--- src/rtl/act_buf_pkg.sv ---
// Shared types, default widths and the lane pop-window helper for act_skew_buffer.
package act_buf_pkg;

    localparam int unsigned DEF_IN_DATA_WIDTH = 8;
    localparam int unsigned DEF_ROW           = 8;
    localparam int unsigned DEF_DEPTH         = 8;

    typedef enum logic [1:0] {
        IDLE  = 2'd0,
        DRAIN = 2'd1,
        LAST  = 2'd2
    } state_t;

    // A lane pops while the skew counter sits inside [lag, lag+len).
    function automatic logic lane_in_window(input int unsigned lag,
                                            input int unsigned cyc,
                                            input int unsigned len);
        return (cyc >= lag) && (cyc < lag + len);
    endfunction

endpackage

--- src/rtl/act_lane_fifo.sv ---
// Single-lane activation FIFO with registered read data, full/empty flags and occupancy.
module act_lane_fifo #(
    parameter int unsigned DATA_WIDTH = 8,
    parameter int unsigned DEPTH      = 8
) (
    input  logic                      clk,
    input  logic                      rst,
    input  logic                      i_push,
    input  logic                      i_pop,
    input  logic [DATA_WIDTH-1:0]     i_data,
    output logic [DATA_WIDTH-1:0]     o_data,
    output logic                      o_full,
    output logic                      o_empty,
    output logic [$clog2(DEPTH):0]    o_count
);

    localparam int unsigned PTR_SIZE = $clog2(DEPTH);

    logic [DATA_WIDTH-1:0] r_mem [DEPTH];
    logic [PTR_SIZE-1:0]   r_wptr;
    logic [PTR_SIZE-1:0]   r_rptr;
    logic [PTR_SIZE:0]     r_count;
    logic [DATA_WIDTH-1:0] r_data;
    logic                  w_wr;
    logic                  w_rd;

    assign w_rd = i_pop && !o_empty;
    assign w_wr = i_push && (!o_full || w_rd);

    always_ff @(posedge clk or posedge rst) begin
        if (rst) begin
            r_wptr  <= '0;
            r_rptr  <= '0;
            r_count <= '0;
            r_data  <= '0;
        end else begin
            if (w_wr) r_wptr <= r_wptr + 1'b1;
            if (w_rd) begin
                r_data <= r_mem[r_rptr];
                r_rptr <= r_rptr + 1'b1;
            end
            case ({w_wr, w_rd})
                2'b10:   r_count <= r_count + 1'b1;
                2'b01:   r_count <= r_count - 1'b1;
                default: r_count <= r_count;
            endcase
        end
    end

    always_ff @(posedge clk) begin
        if (w_wr) r_mem[r_wptr] <= i_data;
    end

    assign o_data  = r_data;
    assign o_count = r_count;
    assign o_full  = (r_count == (PTR_SIZE+1)'(DEPTH));
    assign o_empty = (r_count == '0);

endmodule

--- src/rtl/act_skew_buffer.sv ---
// Activation staging buffer: per-row lane FIFOs drained as a diagonally skewed tile.
// Skew is enabled by defining ACT_SKEW_EN; otherwise all lanes drain together.
module act_skew_buffer
    import act_buf_pkg::*;
#(
    parameter int unsigned IN_DATA_WIDTH = DEF_IN_DATA_WIDTH,
    parameter int unsigned ROW           = DEF_ROW,
    parameter int unsigned DEPTH         = DEF_DEPTH,
    parameter int unsigned PTR_SIZE      = $clog2(DEPTH)
) (
    input  logic                         clk,
    input  logic                         rst,
    input  logic                         in_valid,
    output logic                         in_ready,
    input  logic                         in_sel,
    input  logic [IN_DATA_WIDTH*ROW-1:0] in1,
    input  logic [IN_DATA_WIDTH*ROW-1:0] in2,
    input  logic                         start,
    input  logic [PTR_SIZE:0]            tile_len,
    output logic                         start_err,
    output logic [IN_DATA_WIDTH*ROW-1:0] out,
    output logic [ROW-1:0]               out_valid,
    output logic                         busy,
    output logic                         done,
    output logic                         isempty,
    output logic                         isfull
);

    localparam int unsigned CYC_W = $clog2(DEPTH + ROW) + 1;

    state_t                       r_state;
    state_t                       w_state_next;
    logic [CYC_W-1:0]             r_cyc;
    logic [PTR_SIZE:0]            r_len;
    logic                         r_start_err;
    logic [ROW-1:0]               r_out_valid;
    logic [ROW-1:0]               w_pop;
    logic [ROW-1:0]               w_full;
    logic [ROW-1:0]               w_empty;
    logic [ROW-1:0]               w_lane_ok;
    logic [PTR_SIZE:0]            w_count [ROW];
    logic [IN_DATA_WIDTH*ROW-1:0] w_in_word;
    logic [IN_DATA_WIDTH*ROW-1:0] w_fifo_data;
    logic [CYC_W-1:0]             w_end_cyc;
    logic                         w_push;
    logic                         w_range_ok;
    logic                         w_start_ok;
    logic                         w_start_bad;

    assign w_in_word = in_sel ? in2 : in1;
    assign isfull    = |w_full;
    assign isempty   = &w_empty;
    assign in_ready  = !isfull;
    assign w_push    = in_valid && in_ready;

    // Lane 0 always holds the fewest words, so requiring every lane to cover
    // tile_len is the same as checking lane 0 alone.
    assign w_range_ok  = (tile_len != '0) && (tile_len <= (PTR_SIZE+1)'(DEPTH));
    assign w_start_ok  = (r_state == IDLE) && start && w_range_ok && (&w_lane_ok);
    assign w_start_bad = (r_state == IDLE) && start && !(w_range_ok && (&w_lane_ok));

`ifdef ACT_SKEW_EN
    assign w_end_cyc = CYC_W'(r_len) + CYC_W'(ROW) - CYC_W'(2);
`else
    assign w_end_cyc = CYC_W'(r_len) - CYC_W'(1);
`endif

    always_comb begin
        w_state_next = r_state;
        case (r_state)
            IDLE:    if (w_start_ok) w_state_next = DRAIN;
            DRAIN:   if (r_cyc == w_end_cyc) w_state_next = LAST;
            LAST:    w_state_next = IDLE;
            default: w_state_next = IDLE;
        endcase
    end

    always_comb begin
        w_pop = '0;
        for (int unsigned i = 0; i < ROW; i++) begin
`ifdef ACT_SKEW_EN
            w_pop[i] = (r_state == DRAIN) && lane_in_window(i, 32'(r_cyc), 32'(r_len));
`else
            w_pop[i] = (r_state == DRAIN) && lane_in_window(0, 32'(r_cyc), 32'(r_len));
`endif
        end
    end

    always_ff @(posedge clk or posedge rst) begin
        if (rst) begin
            r_state     <= IDLE;
            r_cyc       <= '0;
            r_len       <= '0;
            r_start_err <= 1'b0;
            r_out_valid <= '0;
        end else begin
            r_state     <= w_state_next;
            r_start_err <= w_start_bad;
            r_out_valid <= w_pop;
            if (w_start_ok) begin
                r_cyc <= '0;
                r_len <= tile_len;
            end else if (r_state == DRAIN) begin
                r_cyc <= r_cyc + 1'b1;
            end
        end
    end

    for (genvar g = 0; g < ROW; g++) begin : g_lane
        act_lane_fifo #(
            .DATA_WIDTH (IN_DATA_WIDTH),
            .DEPTH      (DEPTH)
        ) u_fifo (
            .clk     (clk),
            .rst     (rst),
            .i_push  (w_push),
            .i_pop   (w_pop[g]),
            .i_data  (w_in_word[g*IN_DATA_WIDTH +: IN_DATA_WIDTH]),
            .o_data  (w_fifo_data[g*IN_DATA_WIDTH +: IN_DATA_WIDTH]),
            .o_full  (w_full[g]),
            .o_empty (w_empty[g]),
            .o_count (w_count[g])
        );

        assign w_lane_ok[g] = (w_count[g] >= tile_len);
        assign out[g*IN_DATA_WIDTH +: IN_DATA_WIDTH] =
            r_out_valid[g] ? w_fifo_data[g*IN_DATA_WIDTH +: IN_DATA_WIDTH] : '0;
    end

    assign out_valid = r_out_valid;
    assign start_err = r_start_err;
    assign busy      = (r_state != IDLE);
    assign done      = (r_state == LAST);

endmodule
--- config.mk ---
export PLATFORM = ihp-sg13g2
export DESIGN_NAME = act_skew_buffer
export DESIGN_NICKNAME = d
export VERILOG_FILES = /design/src/rtl/act_buf_pkg.sv /design/src/rtl/act_lane_fifo.sv /design/src/rtl/act_skew_buffer.sv
export SDC_FILE = /design/constraint.sdc
export NUM_CORES = 1
export LEC_CHECK = 0
export ABC_AREA = 1
export BUFFER_PORTS_ARGS = -buffer_cell sg13g2_buf_2
export CAP_MARGIN = 5
export CORE_ASPECT_RATIO = 1.1
export CORE_MARGIN = 20
export CORE_UTILIZATION = 54
export DETAILED_ROUTE_END_ITERATION = 16
export GPL_TIMING_DRIVEN = 1
export HOLD_SLACK_MARGIN = 0.15
export PLACE_DENSITY_LB_ADDON = 0.08
export SLEW_MARGIN = 40
export SYNTH_ARGS = -nofsm -noshare
export SYNTH_HDL_FRONTEND = slang
export SYNTH_SLANG_ARGS = --single-unit
--- constraint.sdc ---
create_clock -name clk -period 3.6 [get_ports clk]
set_input_delay 0.72 -clock clk [delete_from_list [all_inputs] [get_ports clk]]
set_output_delay 0.72 -clock clk [all_outputs]
set_load 0.05 [all_outputs]
* Word level (Yosys, flattened, before mapping) *
Memories as Yosys holds them, arrays and structs flattened. A register that Yosys moved wholly into a read port is not among the register bits.
Index checks and enable logic that the tools add are counted.

storage, ports and cells
  flip-flop bits (word level) = 93
  RAM bits = 512
  output and inout bits = 78
  logic and storage cells = 222
  memories kept = 8

cells by class
  $add $sub $neg = 34
  magnitude comparators = 10
  equal/unequal tests = 29
  mux-type cells = 38
  reduce and logical (&&, ||, !) cells = 74

memories
  name                    words  width  rd ports  clocked after memory_dff  wr ports  RTL line             source
  g_lane[0].u_fifo.r_mem  8      8      1         1                         1         act_lane_fifo.sv:19  logic [DATA_WIDTH-1:0] r_mem [DEPTH];
  g_lane[1].u_fifo.r_mem  8      8      1         1                         1         act_lane_fifo.sv:19
  g_lane[2].u_fifo.r_mem  8      8      1         1                         1         act_lane_fifo.sv:19
  g_lane[3].u_fifo.r_mem  8      8      1         1                         1         act_lane_fifo.sv:19
  g_lane[4].u_fifo.r_mem  8      8      1         1                         1         act_lane_fifo.sv:19
  g_lane[5].u_fifo.r_mem  8      8      1         1                         1         act_lane_fifo.sv:19
  2 more memories         --     --     --        --                        --        --

operators with widths
  kind                                                                   count
  64-bit 2-to-1 mux                                                      1
  8-bit 2-to-1 mux                                                       8
  4-bit case mux with 2 select lines                                     8
  3-bit by 1-bit adder with 3-bit output, second input constant          16
  4-bit by 1-bit adder with 4-bit output, second input constant          8
  4-bit equality test, second input constant                             8
  4-bit >= comparator                                                    8
  4-bit logical NOT                                                      8
  4-bit by 1-bit subtractor with 4-bit output, second input constant     8
  1-bit logical AND                                                      24
  2-bit nonzero test                                                     10
  2-bit by 1-bit equality test with 1-bit output, second input constant  9
  2-bit equality test, second input constant                             9
  1-bit logical NOT                                                      18
  1-bit 2-to-1 mux                                                       16
  8-bit AND reduction                                                    2
  5-bit 2-to-1 mux                                                       2
  1-bit logical OR                                                       8
  8-bit OR reduction                                                     1
  5-bit by 1-bit adder with 5-bit output, second input constant          1
  5-bit equality test                                                    1
  5-bit by 4-bit less-than comparator with 1-bit output                  1
  4-bit by 1-bit subtractor with 5-bit output, second input constant     1
  4-bit less-or-equal comparator, second input constant                  1
  other kinds (6)                                                        8

* Longest topological paths before layout *
Gate-level depths: netlist of run 1.

  depth in word-level cells = 7
  mapped depth = 16
  gate-level depth less buffers = 14

* Modules after synthesis *
Synthesis of run 1 repeated with hierarchy kept, for this count alone.

unflattened totals
  cell total of the unflattened synthesis = 3789
  area, all modules = 60351.0 sq um

by module, submodules not included
  module                                times used  cells each  area each (sq um)
  act_lane_fifo (g_lane[3].u_fifo ...)  3           416         6938.1
  act_lane_fifo (g_lane[6].u_fifo ...)  2           412         6914.6
  act_lane_fifo (g_lane[1].u_fifo)      1           423         6994.3
  act_lane_fifo (g_lane[2].u_fifo)      1           423         6976.2
  act_lane_fifo (g_lane[0].u_fifo)      1           424         6965.3
  act_skew_buffer                       1           447         4771.7

* Worst setup path before layout of run 1 *
OpenSTA, ideal clock, no wires.

  path type = reg2out
  start = register g_lane[4].u_fifo.r_count[0]
  end = output isempty
  arrival time = 1.255 ns
  required time = 2.880 ns
  setup slack = 1.625 ns
  stages on the path, launching flop included = 7
  buffers on the path = 1
  path through = dfrbpq_1 buf_8 nor2_2 nand2_1 nor2_1 nand4_1 nor4_1

on the way
  word-level cells in the longest chain between the ends = 2

RTL lines
  item                    RTL line               source
  start, declared         act_lane_fifo.sv:22    logic [PTR_SIZE:0] r_count;
  start signal, assigned  act_lane_fifo.sv:43    2'b10: r_count <= r_count + 1'b1;
  start signal, assigned  act_lane_fifo.sv:44    2'b01: r_count <= r_count - 1'b1;
  start signal, assigned  act_lane_fifo.sv:45    default: r_count <= r_count;
  4-bit logical NOT       act_lane_fifo.sv:57    assign o_empty = (r_count == '0);
  8-bit AND reduction     act_skew_buffer.sv:52  assign isempty = &w_empty;
  end, declared           act_skew_buffer.sv:25  output logic isempty,

No other way between the ends.

* Final worst setup path of run 1 *
  start = register g_lane[2].u_fifo.r_count[0]
  end = memory g_lane[2].u_fifo.r_mem[7][6]

on the way
  word-level cells in the longest chain between the ends = 7

RTL lines
  item                                                      RTL line                                    source
  start, declared                                           act_lane_fifo.sv:22
  start signal, assigned                                    act_lane_fifo.sv:43
  start signal, assigned                                    act_lane_fifo.sv:44
  start signal, assigned                                    act_lane_fifo.sv:45
  4-bit equality test or 4-bit logical NOT (tied branches)  act_lane_fifo.sv:56, act_lane_fifo.sv:57
  8-bit OR reduction or 1-bit logical NOT (tied branches)   act_skew_buffer.sv:51, act_lane_fifo.sv:27
  1-bit logical NOT or 1-bit logical AND (tied branches)    act_skew_buffer.sv:53, act_lane_fifo.sv:27
  1-bit logical AND or 1-bit logical OR (tied branches)     act_skew_buffer.sv:54, act_lane_fifo.sv:28
  1-bit logical AND (*)                                     act_lane_fifo.sv:28                         assign w_wr = i_push && (!o_full || w_rd);
  1-bit 2-to-1 mux (*)                                      act_lane_fifo.sv:51                         if (w_wr) r_mem[r_wptr] <= i_data;
  1-bit 2-to-1 mux (not written as such) (*)                act_lane_fifo.sv:51
  end, declared                                             act_lane_fifo.sv:19

Mark *: on every way between the ends. The rest lies on a longest branch, timed or not.

==> flow_metrics.tcl, run 1 <==
set metrics [dict create \
    status "finished, violations left" \
    violations "max-fanout violations" \
    cts_root_buf "buf_16" \
    core_area_um2 111000 \
    drv_slew 0 \
    grt_pass1_wl_um 169000 \
    yosysMostFrequentCell "dfrbpq_1" \
    critical_path_class "flip-flop to flip-flop" \
    hold_violations 0 \
    crit_required_ns 3.82 \
    clock_skew_ns 0.0117 \
    cts_resized 0 \
    avgSynthCellArea_um2 16.9 \
    holdPathStages 1 \
    hpwl_um 83600 \
    ir_drop_uv 13700 \
    totalWireLength_um 109000 \
    p_per_area_nw_per_um2 423 \
    grt_pass1_vias 25200 \
    setup_violations 0 \
    wl_per_cell_um 25.1 \
    cts_max_level 4 \
    tns_ns 0 \
    drive_gt1_frac 0.0958 \
    synthTopCellsByCount "dfrbpq_1 (669), nand2_1 (497), o21ai_1 (450)" \
    ios 215 \
    drv_fanout 1 \
    postCtsSetupBuffers 0 \
    port_buffers 214 \
    yosys.area.top_type "dfrbpq_1" \
    synth_area_um2 60400 \
    wl_metal2_um 54800 \
    grt_antenna_before_repair 0 \
    vias 24500 \
    via_per_inst 5.65 \
    startpoint_type "flip-flop" \
    gp_congestion 0.538 \
    netlist_instances 3565 \
    hold_buffers 0 \
    dp_slack_ns 0.962 \
    cts_tree "built" \
    seq_area_frac_synth 0.543 \
    period_share 0.664 \
    max_cap_violations 0 \
    drc 0 \
    cts_buffers 101 \
    synth_area_leaders "dfrbpq_1 (54%), o21ai_1 (6.8%), nand2_1 (6.0%)" \
    taps 0 \
    die_area_um2 140000 \
    worst_slew_pin_slew_ns 0.697 \
    layout_setup_ws_ns 1.21 \
    synth.top_cell.area_share 0.543 \
    slew_headroom 0.722 \
    start_util 0.545 \
    clock_latency_ns 0.35 \
    die_w_um 359 \
    clk_path_buf_depth 3 \
    cp_data_arrival_time_ns 2.61 \
    grt_overflow 0 \
    clk_pin_slew_ns 0.02 \
    fin_crit_ns 2.39 \
    rsz0062_at_grt "no" \
    yosys_warnings 1 \
    antenna-diode-count 0 \
    final_util 0.626 \
    numClockSinks 669 \
    r2r_cells 11 \
    wl_metal4_um 1530 \
    die_y_um 391 \
    final_nets 4470 \
    drt_first_pass_iters 5 \
    row_count 92 \
    max_freq_mhz 418 \
    p_leak_uw 3.00 \
    grt_util_all_layers 0.101 \
    synth_flop_cell "dfrbpq_1" \
    ys_ff_latch 669 \
    syn2layout_area_growth_pct 14.7 \
    min_path_type "flip-flop to flip-flop" \
    crit_fanout 7 \
    synth_cell_type_count 35 \
    drt_iter0_drc 1065 \
    grt_max_degree 17 \
    dr_wl_metal3_um 52900 \
    antenna_left 0 \
    crit_path_end_kind "flip-flop" \
]
[final timing paths]
| path | startpoint | slack [ns] | to |
|---|---|---|---|
| worst max-delay path | g_lane[2].u_fifo.o_count[0] | 1.21 | g_lane[2].u_fifo.r_mem[7][6] |
| worst min-delay path | g_lane[5].u_fifo.r_wptr[0] | 0.28 | g_lane[5].u_fifo.r_wptr[0] |
| worst max register to register | g_lane[2].u_fifo.o_count[0] | 1.21 | g_lane[2].u_fifo.r_mem[7][6] |
| worst min register to register | g_lane[5].u_fifo.r_wptr[0] | 0.28 | g_lane[5].u_fifo.r_wptr[0] |
| max in group asynchronous | rst | 2.14 | g_lane[5].u_fifo.o_data[7] |
| min in group asynchronous | rst | 0.68 | g_lane[2].u_fifo.o_data[7] |
[critical path, cell delays in order (launching register included)]
cell and delay, ns:
dfrbpq_1 0.27, nor2_2 0.08, nand3_1 0.06, nand2_2 0.08, nor2_2 0.07, nand3_1 0.41
buf_2 0.26, buf_4 0.13, nor3_1 0.54, buf_1 0.24, nand2_1 0.08, o21ai_1 0.04
[placed cells by master, fill, tap and decap left out, types with 2 or more instances in the layout]
cell type,synthesis,layout
xor2_1,2,2
inv_4,8,8
inv_2,13,14
nand3_1,28,28
a221oi_1,110,110
nand2_1,497,497
nand4_1,8,8
and2_1,3,3
nand3b_1,2,2
o21ai_1,450,450
a22oi_1,50,50
inv_1,411,410
buf_1,148,263
a21o_1,34,34
buf_16,1,113
tiehi,1,512
xnor2_1,68,68
nor2_1,246,246
nor3_2,15,15
nor3_1,64,64
nor2_2,24,24
nand2_2,19,19
nand2b_1,16,16
a21oi_1,287,287
nor2b_1,7,7
dfrbpq_1,669,669
mux2_1,195,195
nor4_1,6,6
nor4_2,3,3
buf_2,82,216
[stage by stage]
| step | instances | hold WS (ns) | area, um2 | total power, uW |
|---|---|---|---|---|
| after floorplan | 4076 | 0.260 | 64100 | 21300 |
| after global placement | 4230 | 0.269 | 64100 | 22400 |
| after detailed placement | 4230 | 0.273 | 64100 | 22500 |
| after CTS | 4344 | 0.281 | 69200 | 29400 |
| after global routing | 4344 | 0.287 | 69200 | 30800 |
| final | 4344 | 0.278 | 69200 | 29300 |
[cell type report]
class | instances | area, um2
fill | 5655 | 41400
sequential | 669 | 32800
timing repair buffer | 480 | 3880
inverter | 433 | 2450
clock buffer | 114 | 5150
multi-input combinational | 2136 | 21300
tie | 512 | 3720
[registers in the layout, indices dropped and copies added (netlist names), 2 cells and up]
| name | flops |
|---|---|
| r_cyc | 5 |
| g_lane.u_fifo.r_mem | 512 |
| r_len | 4 |
| r_state | 2 |
| g_lane.u_fifo.o_data | 64 |
| g_lane.u_fifo.o_count | 32 |
| g_lane.u_fifo.r_wptr | 24 |
| g_lane.u_fifo.r_rptr | 24 |
[cell families after synthesis]
group	count (synthesis)	share of synthesized area
other	1	0.000120
DFF	669	0.543
xor gates and xnor gates	70	0.0168
and+or+nand+nor	940	0.123
muxes	195	0.0586
buffers and inverters	759	0.105
AOI/OAI and AO/OA	931	0.153
[per-layer routing]
layer	vias up	global-route usage	part of all wire
Metal1	13300	-	-
Metal3	289	0.180	0.48
Metal2	10900	0.228	0.50
Metal5	-	0	0.000064
Metal4	2	0	0.014
[report_power, final]
group	internal (uW)	switching, uW	total [uW]
Clock	4570	2240	6810
Sequential	14900	1220	16100
Combinational	2650	3700	6350
(Power assumes the default switching activity.)
==> run 2: changes to the inputs <==
ABC_AREA = 0   (was 1)
clock period = 2.15 ns   (was 3.6 ns; I/O delays follow)
==> flow_metrics.tcl, run 2 <==
set metrics [dict create \
    grt_antenna_before_repair 0 \
    yosys_warnings 1 \
    drv_fanout 1 \
    clock_latency_ns 0.36 \
    totalWireLength_um 101000 \
    rsz0062_at_grt "no" \
    tns_ns 0 \
    slew_headroom 0.790 \
    start_util 0.549 \
    largest_register_ffs 512 \
    die_y_um 389 \
    clock_skew_ns 0.0213 \
    taps 0 \
    cp_data_arrival_time_ns 2.27 \
    grt_pass1_wl_um 156000 \
    via_per_inst 6.04 \
    ir_drop_uv 13700 \
    avgSynthCellArea_um2 24.5 \
    die_area_um2 139000 \
    clk_path_buf_depth 3 \
    max_cap_violations 0 \
    switching_share 0.209 \
    hold_violations 0 \
    cts_max_level 4 \
    layout_setup_ws_ns 0.114 \
    worst_slew_pin_slew_ns 0.526 \
    clk_pin_slew_ns 0.02 \
    syn2layout_area_growth_pct 15.5 \
    fin_hold_ws_ns 0.286 \
    vias 19400 \
    startpoint_type "flip-flop" \
    port_buffers 214 \
    grt_overflow 0 \
    drc 0 \
    critical_path_class "flip-flop to flip-flop" \
    yosys.area.top_type "dfrbpq_1" \
    cts_root_buf "buf_16" \
    min_path_type "flip-flop to flip-flop" \
    most-common-layout-cells "dfrbpq_1 (665), mux2_1 (637), tiehi (512), buf_2 (263), buf_1 (178)" \
    antenna-diode-count 0 \
    final_util 0.634 \
    final_common_cell "dfrbpq_1" \
    setup_violations 0 \
    hpwl_um 73300 \
    row_count 91 \
    p_seq_frac 0.554 \
    crit_fanout 8 \
    synth_area_leaders "dfrbpq_1 (55%), mux2_1 (19%), mux4_1 (8.1%)" \
    violations "max-fanout violations" \
    max_freq_mhz 491 \
    final_nets 3341 \
    die_w_um 358 \
    drt_first_pass_iters 7 \
    synth_cell_type_count 37 \
    p_leak_uw 3.02 \
    drv_slew 0 \
    netlist_instances 2448 \
    numClockSinks 669 \
    crit_required_ns 2.39 \
    p_per_area_nw_per_um2 706 \
    status "finished, violations left" \
    drt_iter0_drc 703 \
    antenna_left 0 \
    drive_gt1_frac 0.137 \
    ios 215 \
    synth.top_cell.area_share 0.547 \
    period_share 0.947 \
    synth_flop_cell "dfrbpq_1" \
    cts_buffers 101 \
    crit_path_end_kind "flip-flop" \
    dp_slack_ns 0.117 \
    synthTopCellsByCount "dfrbpq_1 (669), mux2_1 (637), buf_1 (148)" \
    clockPowerShare 0.233 \
    p_int_uw 38700 \
    grt_pass1_vias 21600 \
    ys_ff_latch 669 \
    regMostFlops "g_lane.u_fifo.r_mem" \
    grt_max_degree 17 \
    seq_area_frac_synth 0.547 \
    cts_tree "built" \
    grt_util_all_layers 0.0943 \
    synth_area_um2 59900 \
    p_comb_frac 0.213 \
    fin_crit_ns 2.04 \
    switchingPower_uw 10200 \
    yosysMostFrequentCell "dfrbpq_1" \
    power_uw 48900 \
    gp_congestion 0.519 \
    wl_per_cell_um 31.4 \
    core_area_um2 109000 \
    hold_buffers 0 \
]
[run 2: cell types whose count changed after synthesis, sizes merged, moves of 38 or more]
cell	change
o21ai	-410
nand2	-488
inv	-400
nor2	-194
a21oi	-178
nor2b	+63
and2	+69
mux4	+128
a221oi	-107
a22oi	-38
nor3	-61
mux2	+442
[run 2: worst paths after layout]
| kind | startpoint | to | slack, ns | depth (start not counted) |
|---|---|---|---|---|
| worst min-delay path | g_lane[0].u_fifo.r_wptr[0] | g_lane[0].u_fifo.r_wptr[0] | 0.29 | 1 |
| worst max-delay path | g_lane[4].u_fifo.o_count[0] | g_lane[3].u_fifo.r_mem[7][4] | 0.11 | 8 |
| worst min register to register | g_lane[0].u_fifo.r_wptr[0] | g_lane[0].u_fifo.r_wptr[0] | 0.29 | 1 |
| worst max register to register | g_lane[4].u_fifo.o_count[0] | g_lane[3].u_fifo.r_mem[7][4] | 0.11 | 8 |
| min in group asynchronous | rst | g_lane[2].u_fifo.r_rptr[2] | 0.49 | 3 |
| max in group asynchronous | rst | g_lane[3].u_fifo.o_data[6] | 1.14 | 5 |
[run 2: kinds of logic (layout without fill, tap and decap cells)]
group | after synthesis | count (layout) | share of synthesized area
compound gates | 172 | 172 | 0.0271
xor+xnor | 88 | 88 | 0.0213
buf+inv | 347 | 603 | 0.0629
flops | 669 | 669 | 0.547
mux | 765 | 765 | 0.274
other cells | 1 | 512 | 0.000121
simple gates | 406 | 406 | 0.0676
[run 2: layer usage]
| metal | wire length (um) | vias to the layer above | part of all wire | global-route usage |
|---|---|---|---|---|
| Metal5 | 8 | - | 0.000079 | 0 |
| Metal4 | 1070 | 2 | 0.011 | 0.000481 |
| Metal3 | 46400 | 193 | 0.46 | 0.160 |
| Metal2 | 53600 | 8916 | 0.53 | 0.222 |
| Metal1 | - | 10300 | - | - |
[run 2: power by group through the flow]
stage | Clock, uW | Combinational [uW] | Sequential, uW
2_1_floorplan | 0 | 9830 | 25900
4_1_cts | 11500 | 10400 | 27100
5_1_grt | 11900 | 11300 | 27500
6_report | 11400 | 10400 | 27000
3_5_place_dp | 0 | 10200 | 27200
3_3_place_gp | 0 | 10000 | 27000
[run 2: stage by stage]
stage	std cells	area, um2
after global routing	3215	69200
final	3215	69200
after detailed placement	3093	63900
after global placement	3093	63900
after floorplan	2959	63700
after CTS	3207	69100
[run 2: critical path, stage by stage, from the launching register on]
cell	delay [ns]
dfrbpq_1	0.25
nor3_2	0.09
a22oi_1	0.12
nand4_1	0.20
buf_4	0.16
inv_8	0.04
nand4_1	0.37
nor2_2	0.45
mux2_1	0.25
[run 2: area by class of cell]
| cell class | count | area [um2] |
|---|---|---|
| clock buffers | 114 | 5150 |
| fillers | 4992 | 39900 |
| inverters | 33 | 196 |
| multi-input cells | 1431 | 23400 |
| flip-flops and latches | 669 | 32800 |
| tie cells | 512 | 3720 |
| repair buffers | 456 | 3980 |
[run 2: what timing repair did]
action,in CTS,in global routing
endpoints found under the setup margin,1,301
setup buffers,0,8
pin swaps,0,2
resized for setup,3,17
